[config.mk]
export PLATFORM = asap7
export DESIGN_NAME = l1_miss_arbiter
export DESIGN_NICKNAME = d
export VERILOG_FILES = /design/src/rtl/l1_miss_arbiter_pkg.sv /design/src/rtl/l1_miss_arbiter_fairness.sv /design/src/rtl/l1_miss_arbiter.sv
export SDC_FILE = /design/constraint.sdc
export NUM_CORES = 2
export LEC_CHECK = 0
export ABC_CLOCK_PERIOD_IN_PS = 620
export BUFFER_PORTS_ARGS = -buffer_cell BUFx2_ASAP7_75t_R
export CAP_MARGIN = 40
export CORE_AREA = 2.5 2.5 47 47.2
export CORNER = TC
export DETAILED_ROUTE_END_ITERATION = 16
export DIE_AREA = 0 0 49.5 49.7
export GPL_ROUTABILITY_DRIVEN = 1
export HOLD_SLACK_MARGIN = 8.0
export PLACE_DENSITY = 0.56
export SLEW_MARGIN = 25
export SYNTH_ARGS = -nofsm -noshare
export SYNTH_HDL_FRONTEND = slang
export SYNTH_HIERARCHICAL = 1
export SYNTH_MINIMUM_KEEP_SIZE = 0
export SYNTH_SLANG_ARGS = --single-unit
[constraint.sdc]
# times in ps, capacitances in fF
create_clock -name clk -period 620 [get_ports clk]
set_clock_uncertainty 15 [all_clocks]
set_input_delay 31 -clock clk [delete_from_list [all_inputs] [get_ports clk]]
set_output_delay 31 -clock clk [all_outputs]
set_load 2 [all_outputs]
[src/rtl/l1_miss_arbiter_pkg.sv]
// ---------------------------------------------------------------------------
// arb_types
//   Shared types and constants for the L1 miss arbiter.
//   - arb_state_t : arbiter FSM states
//   - line_t      : one cache line
//   - LINE_BYTES / OFFSET_BITS : line geometry (32-byte lines)
// ---------------------------------------------------------------------------
package arb_types;

  localparam int LINE_W      = 256;
  localparam int LINE_BYTES  = 32;
  localparam int OFFSET_BITS = $clog2(LINE_BYTES);

  typedef logic [LINE_W-1:0] line_t;

  typedef enum logic [1:0] {
    IDLE,
    SERVE_I,
    SERVE_D,
    RESP
  } arb_state_t;

endpackage

[src/rtl/l1_miss_arbiter_fairness.sv]
// ---------------------------------------------------------------------------
// arb_fairness
//   Grant decision for the L1 miss arbiter. Dcache wins by default, but once
//   it has taken MAX_D_STREAK consecutive grants while the icache was waiting,
//   the icache gets the next grant.
//
//   clk     : clock, rising edge
//   rst     : asynchronous active-low reset
//   i_req   : icache has a pending line request
//   d_req   : dcache has a pending line request (read or write)
//   decide  : arbiter is idle and will act on the grant this cycle
//   grant_i : icache wins (combinational, valid while decide is high)
//   grant_d : dcache wins (combinational, valid while decide is high)
// ---------------------------------------------------------------------------
module arb_fairness #(
  parameter int MAX_D_STREAK = 4
) (
  input  logic clk,
  input  logic rst,
  input  logic i_req,
  input  logic d_req,
  input  logic decide,
  output logic grant_i,
  output logic grant_d
);

  localparam logic [3:0] STREAK_MAX = 4'(MAX_D_STREAK);

  // Dcache grants taken while the icache was waiting.
  logic [3:0] streak_reg;
  logic [3:0] streak_next;

  always_comb begin
    grant_i     = 1'b0;
    grant_d     = 1'b0;
    streak_next = streak_reg;
    if (decide) begin
      if (d_req && (!i_req || (streak_reg < STREAK_MAX))) begin
        grant_d = 1'b1;
        // Only grants that made the icache wait count toward the streak;
        // an uncontended dcache grant leaves it unchanged.
        if (i_req && (streak_reg < STREAK_MAX)) begin
          streak_next = streak_reg + 4'd1;
        end
      end else if (i_req) begin
        grant_i     = 1'b1;
        streak_next = 4'd0;
      end else begin
        streak_next = 4'd0;
      end
    end
  end

  always_ff @(posedge clk or negedge rst) begin
    if (!rst) begin
      streak_reg <= 4'd0;
    end else begin
      streak_reg <= streak_next;
    end
  end

endmodule

[src/rtl/l1_miss_arbiter.sv]
// ---------------------------------------------------------------------------
// l1_miss_arbiter
//   Shares the single L2 line port between the icache and dcache miss
//   interfaces. One line transaction at a time; the grant is held until the
//   L2 responds, then the winner sees a one-cycle resp pulse.
//
//   clk, rst                    : clock / asynchronous active-low reset
//   i_mem_read, i_mem_address   : icache line read request (held until resp)
//   i_mem_rdata, i_mem_resp     : line and completion pulse to icache
//   d_mem_read, d_mem_write     : dcache read / writeback request
//   d_mem_address, d_mem_wdata  : dcache address and writeback line
//   d_mem_rdata, d_mem_resp     : line and completion pulse to dcache
//   l2_read, l2_write           : request to the shared cache (registered)
//   l2_address, l2_wdata        : registered address / write line to L2
//   l2_rdata, l2_resp           : shared-cache response (data valid with resp)
//   i_grant_cnt, d_grant_cnt    : grants per side since reset (wrapping)
// ---------------------------------------------------------------------------
module l1_miss_arbiter #(
  parameter int LINE_W       = 256,
  parameter int ADDR_W       = 32,
  parameter int MAX_D_STREAK = 4
) (
  input  logic              clk,
  input  logic              rst,
  input  logic              i_mem_read,
  input  logic [ADDR_W-1:0] i_mem_address,
  output logic [LINE_W-1:0] i_mem_rdata,
  output logic              i_mem_resp,
  input  logic              d_mem_read,
  input  logic              d_mem_write,
  input  logic [ADDR_W-1:0] d_mem_address,
  input  logic [LINE_W-1:0] d_mem_wdata,
  output logic [LINE_W-1:0] d_mem_rdata,
  output logic              d_mem_resp,
  output logic              l2_read,
  output logic              l2_write,
  output logic [ADDR_W-1:0] l2_address,
  output logic [LINE_W-1:0] l2_wdata,
  input  logic [LINE_W-1:0] l2_rdata,
  input  logic              l2_resp,
  output logic [31:0]       i_grant_cnt,
  output logic [31:0]       d_grant_cnt
);

  import arb_types::*;

  arb_state_t        state_reg,    state_next;
  logic [ADDR_W-1:0] addr_reg,     addr_next;
  logic [LINE_W-1:0] wdata_reg,    wdata_next;
  logic              l2_read_reg,  l2_read_next;
  logic              l2_write_reg, l2_write_next;
  logic [LINE_W-1:0] i_rdata_reg,  i_rdata_next;
  logic [LINE_W-1:0] d_rdata_reg,  d_rdata_next;
  logic              i_resp_reg,   i_resp_next;
  logic              d_resp_reg,   d_resp_next;
  logic [31:0]       i_cnt_reg,    i_cnt_next;
  logic [31:0]       d_cnt_reg,    d_cnt_next;

  logic decide;
  logic grant_i;
  logic grant_d;

  assign decide = (state_reg == IDLE);

  arb_fairness #(
    .MAX_D_STREAK(MAX_D_STREAK)
  ) u_fairness (
    .clk    (clk),
    .rst    (rst),
    .i_req  (i_mem_read),
    .d_req  (d_mem_read | d_mem_write),
    .decide (decide),
    .grant_i(grant_i),
    .grant_d(grant_d)
  );

  always_comb begin
    state_next    = state_reg;
    addr_next     = addr_reg;
    wdata_next    = wdata_reg;
    l2_read_next  = l2_read_reg;
    l2_write_next = l2_write_reg;
    i_rdata_next  = i_rdata_reg;
    d_rdata_next  = d_rdata_reg;
    i_resp_next   = 1'b0;
    d_resp_next   = 1'b0;
    i_cnt_next    = i_cnt_reg;
    d_cnt_next    = d_cnt_reg;

    unique case (state_reg)
      IDLE: begin
        if (grant_d) begin
          state_next    = SERVE_D;
          addr_next     = d_mem_address;
          wdata_next    = d_mem_wdata;
          // Read+write together is illegal; the writeback wins so dirty
          // data is never lost.
          l2_write_next = d_mem_write;
          l2_read_next  = ~d_mem_write;
          d_cnt_next    = d_cnt_reg + 32'd1;
        end else if (grant_i) begin
          state_next    = SERVE_I;
          addr_next     = i_mem_address;
          l2_write_next = 1'b0;
          l2_read_next  = 1'b1;
          i_cnt_next    = i_cnt_reg + 32'd1;
        end
      end
      SERVE_I: begin
        if (l2_resp) begin
          state_next    = RESP;
          i_rdata_next  = l2_rdata;
          i_resp_next   = 1'b1;
          l2_read_next  = 1'b0;
          l2_write_next = 1'b0;
        end
      end
      SERVE_D: begin
        if (l2_resp) begin
          state_next    = RESP;
          d_rdata_next  = l2_rdata;
          d_resp_next   = 1'b1;
          l2_read_next  = 1'b0;
          l2_write_next = 1'b0;
        end
      end
      RESP: begin
        // The requester drops its request on this edge, so going straight
        // back to IDLE cannot regrant the completed transaction.
        state_next = IDLE;
      end
      default: begin
        state_next = IDLE;
      end
    endcase
  end

  always_ff @(posedge clk or negedge rst) begin
    if (!rst) begin
      state_reg    <= IDLE;
      addr_reg     <= '0;
      wdata_reg    <= '0;
      l2_read_reg  <= 1'b0;
      l2_write_reg <= 1'b0;
      i_rdata_reg  <= '0;
      d_rdata_reg  <= '0;
      i_resp_reg   <= 1'b0;
      d_resp_reg   <= 1'b0;
      i_cnt_reg    <= 32'd0;
      d_cnt_reg    <= 32'd0;
    end else begin
      state_reg    <= state_next;
      addr_reg     <= addr_next;
      wdata_reg    <= wdata_next;
      l2_read_reg  <= l2_read_next;
      l2_write_reg <= l2_write_next;
      i_rdata_reg  <= i_rdata_next;
      d_rdata_reg  <= d_rdata_next;
      i_resp_reg   <= i_resp_next;
      d_resp_reg   <= d_resp_next;
      i_cnt_reg    <= i_cnt_next;
      d_cnt_reg    <= d_cnt_next;
    end
  end

  assign l2_read     = l2_read_reg;
  assign l2_write    = l2_write_reg;
  assign l2_address  = addr_reg;
  assign l2_wdata    = wdata_reg;
  assign i_mem_rdata = i_rdata_reg;
  assign i_mem_resp  = i_resp_reg;
  assign d_mem_rdata = d_rdata_reg;
  assign d_mem_resp  = d_resp_reg;
  assign i_grant_cnt = i_cnt_reg;
  assign d_grant_cnt = d_cnt_reg;

  // Protocol checks on the requesters and the shared cache; ignored by
  // synthesis.
  always @(posedge clk) begin
    if (rst) begin
      assert (!(d_mem_read && d_mem_write))
        else $warning("l1_miss_arbiter: d_mem_read and d_mem_write both high, serving the write");
      assert (!(l2_resp && ((state_reg == IDLE) || (state_reg == RESP))))
        else $warning("l1_miss_arbiter: l2_resp with no transaction in flight, ignored");
      assert (!(i_mem_read && (i_mem_address[OFFSET_BITS-1:0] != '0)))
        else $warning("l1_miss_arbiter: icache address not line aligned");
    end
  end

endmodule

==> summary.md <==
| Metric | Value |
|---|---|
| Status | completed |
| Clk pwr share | 0.180 |
| Crit path kind | reg -> reg |
| Critical Path Slowest Stage Cell | DFFASRHQNx1 |
| Mapped Avg Cell Area | 0.1455 um^2 |
| YS warnings | 33 |
| Netlist cell types | 30 |
| Synthesized flop and latch total | 874 |
| Clk slew on worst S/H paths | 22 ps |
| Post-route ant nets | 0 |
| PwrDens | 9569 mW/mm^2 |
| DP HPWL | 19.29 mm |
| Worst path cell trace | NAND2x2, INVx1, INVx3, NOR2x1, AND3x1, BUFx6f, AND2x2, BUFx2, AO21x1, BUFx2 |
| Worst VDD drop | 3.482 mV |
| Critical Path End Type | flop |
| Top Ports | around 1500 |
| Worst r2r dst | l2_wdata[226]$_DFFE_PN0P_ |
| Logic gate share of total power | 0.498 |
| Register area | 331.3 um^2 |
| Min cycle time layout | around 540 ps |
| Worst Hold Path EP | i_mem_rdata[143]$_DFFE_PN0P_ |
| Count of final setup violators | 0 |
| Grt total ovfl | 0 |
| Root buffer selected by CTS | BUFx16f |
| Psw | around 0.0032 W |
| Num CTS Buffers | about 50 |
| Hold Path Origin | l2_rdata[143] |
| Mapped Cells | approximately 3800 |
| Worst min-delay path class | in -> reg |
| Power consumption | 0.008843 W |
| Std-Cell Rows | 164 |
| CTS tree | done |
| Initial DRC Count | between 1000 and 1500 |
| Die area | 0.002460 mm^2 |
| Post-synthesis instance area | between 500 and 600 um^2 |
| Post-CTS Setup Inserts | 0 |
| Crit start category | flop |
| Largest fanout on the critical path | 85 |
| Drt pass-1 iters | 5 |
| Vias | 57320 |
| Hold Path Stages | 6 |
| Final core occ | 0.4696 |
| R2R cell count | 10 |
| Hold Buf Count CTS | around 1300 |
| Relative slew slack | 0.06398 |
| Max_cap viols | 0 |
| FILL cells | between 9000 and 10000 |
| Diode count | 0 |
| Routability cong. | 0.6246 |
| CTS sink count | 874 |
| Latest clock arrival within the worst-skew pair | 97 ps |
| Sw frac | 0.3563 |
| Drt total wl | between 20 and 30 mm |
| Global-route wire length before repair | 33.48 mm |
| R2R Setup Slk | a little under 80 ps |
| Final hold vios | 0 |
| Syn-to-layout area delta | 67.35% |
| Worst-margin pin slew | 299.5 ps |
| CP Data Required Time | 690 ps |
| Part of the power in registers | 0.322 |
| Per-cell routed wire length | 2.857 um |
| Final nets | between 9000 and 10000 |
| P_leak | 749.7 nW |
| Fmax | 1849 MHz |
| R2r startpoint | state_reg[1]$_DFFE_PN0P_ |
| PortBufs | 1449 |
| Largest net degree at the start of global routing | 121 |
| Die height | 49.70 um |
| Die Wd | between 40 and 50 um |
| P_int | 0.005691 W |
| Initial Util | 0.2806 |
| H-tree depth | 2 |
| DRC Markers | 0 |
| Seq/Total Area, Yosys | 0.6000 |
| Share of cells above drive strength 1 | 0.5873 |
| Number of global-route vias before repair | 45100 |
| Max-slew violations | 0 |
| Area of the multi-input gates | 167.4 um^2 |
| Vias/cell | 6.274 |
| Setup TNS | 0 ps |
| RSZ-0062 raised after global routing | false |
| CP most frequent cell | BUFx2 |
| Crit path arrival time | 611 ps |
| Fin crit share | 0.8723 |
| Gr usage total | 0.1164 |
| Worst path max stage delay | approximately 88 ps |
| Clk buf depth | 3 |
| Core Area | 0.001968 mm^2 |
[metrics by stage]
step / hold slack (ps) / setup slack (ps) / instances / instance area [um^2]
5_1_grt: 6.721 / 60.04 / 9135 / 924.1
4_1_cts: -58.10 / 98.72 / 7784 / 824.0
3_5_place_dp: 33.90 / 121.4 / 6394 / 701.0
6_report: 13.26 / 79.18 / 9135 / 924.1
3_3_place_gp: 33.23 / 130.8 / 6393 / 700.6
2_1_floorplan: -5.163 / 192.6 / 4668 / 590.3
[synth_stat cells, drive strengths merged]
| cell type | number | area (um^2) |
|---|---|---|
| OR2 | 12 | 1.050 |
| AOI22 | 1 | 0.1458 |
| DFFASRHQN | 874 | 331.3 |
| AND5 | 1 | 0.1166 |
| NAND3 | 1 | 0.1604 |
| OR3 | 43 | 3.762 |
| OR4 | 29 | 2.960 |
| NOR2 | 6 | 0.5249 |
| INV | 912 | 39.92 |
| OA211 | 32 | 3.732 |
| OAI21 | 3 | 0.3499 |
| TIEHI | 2 | 0.08748 |
| AO21 | 775 | 67.81 |
| AND2 | 771 | 67.45 |
| BUF | 184 | 13.50 |
| OR5 | 13 | 1.516 |
| AO32 | 1 | 0.1166 |
| OA21 | 3 | 0.3062 |
| XNOR2 | 62 | 9.987 |
| AND3 | 3 | 0.2770 |
| AOI211 | 2 | 0.3499 |
| NAND2 | 34 | 3.033 |
| AOI21 | 32 | 3.732 |
[worst max-delay path by stage]
stage                                  endpoint                startpoint  slack, ps
floorplan           d_grant_cnt[29]$_DFFE_PN0P_  state_reg[0]$_DFFE_PN0P_        193
global placement      l2_wdata[144]$_DFFE_PN0P_  state_reg[1]$_DFFE_PN0P_        131
detailed placement    l2_wdata[144]$_DFFE_PN0P_  state_reg[1]$_DFFE_PN0P_        121
CTS                    l2_wdata[85]$_DFFE_PN0P_  state_reg[1]$_DFFE_PN0P_         99
global route            l2_wdata[5]$_DFFE_PN0P_  state_reg[1]$_DFFE_PN0P_         60
finish                l2_wdata[226]$_DFFE_PN0P_  state_reg[1]$_DFFE_PN0P_         79
[cell families after synthesis]
family	synth area share
compound gates	0.1386
xor+xnor	0.01809
buf+inv	0.09674
flops	0.6000
other cells	0.0001584
simple gates	0.1464
[final cells by class]
| cell class | count | area share |
|---|---|---|
| tap | 411 | 0.01297 |
| timing repair buffer | 4149 | 0.3322 |
| multi-input combinational | 1824 | 0.1811 |
| clock inverter | 14 | 0.002098 |
| inverter | 912 | 0.04331 |
| clock buffer | 77 | 0.02843 |
| sequential | 874 | 0.3585 |
| tie | 874 | 0.04137 |
[worst max-delay path: cells and delay by family, from the launching register on]
kind	cells	cell delay, ps
compound gates	1	22
simple gates	4	191
buf+inv	5	140
flops	1	88
[metal layers]
layer	vias to the layer above	GRT usage	routed length, um
M5	12	0.05078	1723
M1	20260	-	-
M3	5113	0.2295	12460
M7	-	0	0
M2	30950	0.2079	7672
M6	4	0.0004257	3
M4	980	0.08645	4243
[power groups by stage]
| stage | logic [W] | registers, W | clock network (W) |
|---|---|---|---|
| 5_1_grt | 0.00460 | 0.00287 | 0.00165 |
| 2_1_floorplan | 0.00211 | 0.00284 | 0 |
| 3_5_place_dp | 0.00352 | 0.00287 | 0 |
| 4_1_cts | 0.00400 | 0.00284 | 0.00160 |
| 6_report | 0.00440 | 0.00284 | 0.00160 |
| 3_3_place_gp | 0.00351 | 0.00287 | 0 |
[layout by cell type (no fill, tap or decap), types with 6 or more instances in the layout]
master       synthesis  layout
BUFx3                1      27
OA211x2             32      32
OR2x2               12      12
NOR2x1               6       6
BUFx16f              0       7
BUFx8                0       8
NAND2x1             33      33
AO21x1             774     774
DFFASRHQNx1        874     874
INVx3                1       9
AOI21x1             32      32
OR4x1               29      29
XNOR2x2             59      59
INVx1              911     908
OR3x1               43      43
BUFx2              182    4100
BUFx10               0      16
TIEHIx1              2     874
OR5x1               13      13
BUFx24               0      52
BUFx6f               1      16
AND2x2             771     771
Note: power is estimated with default switching activity, not from simulation.
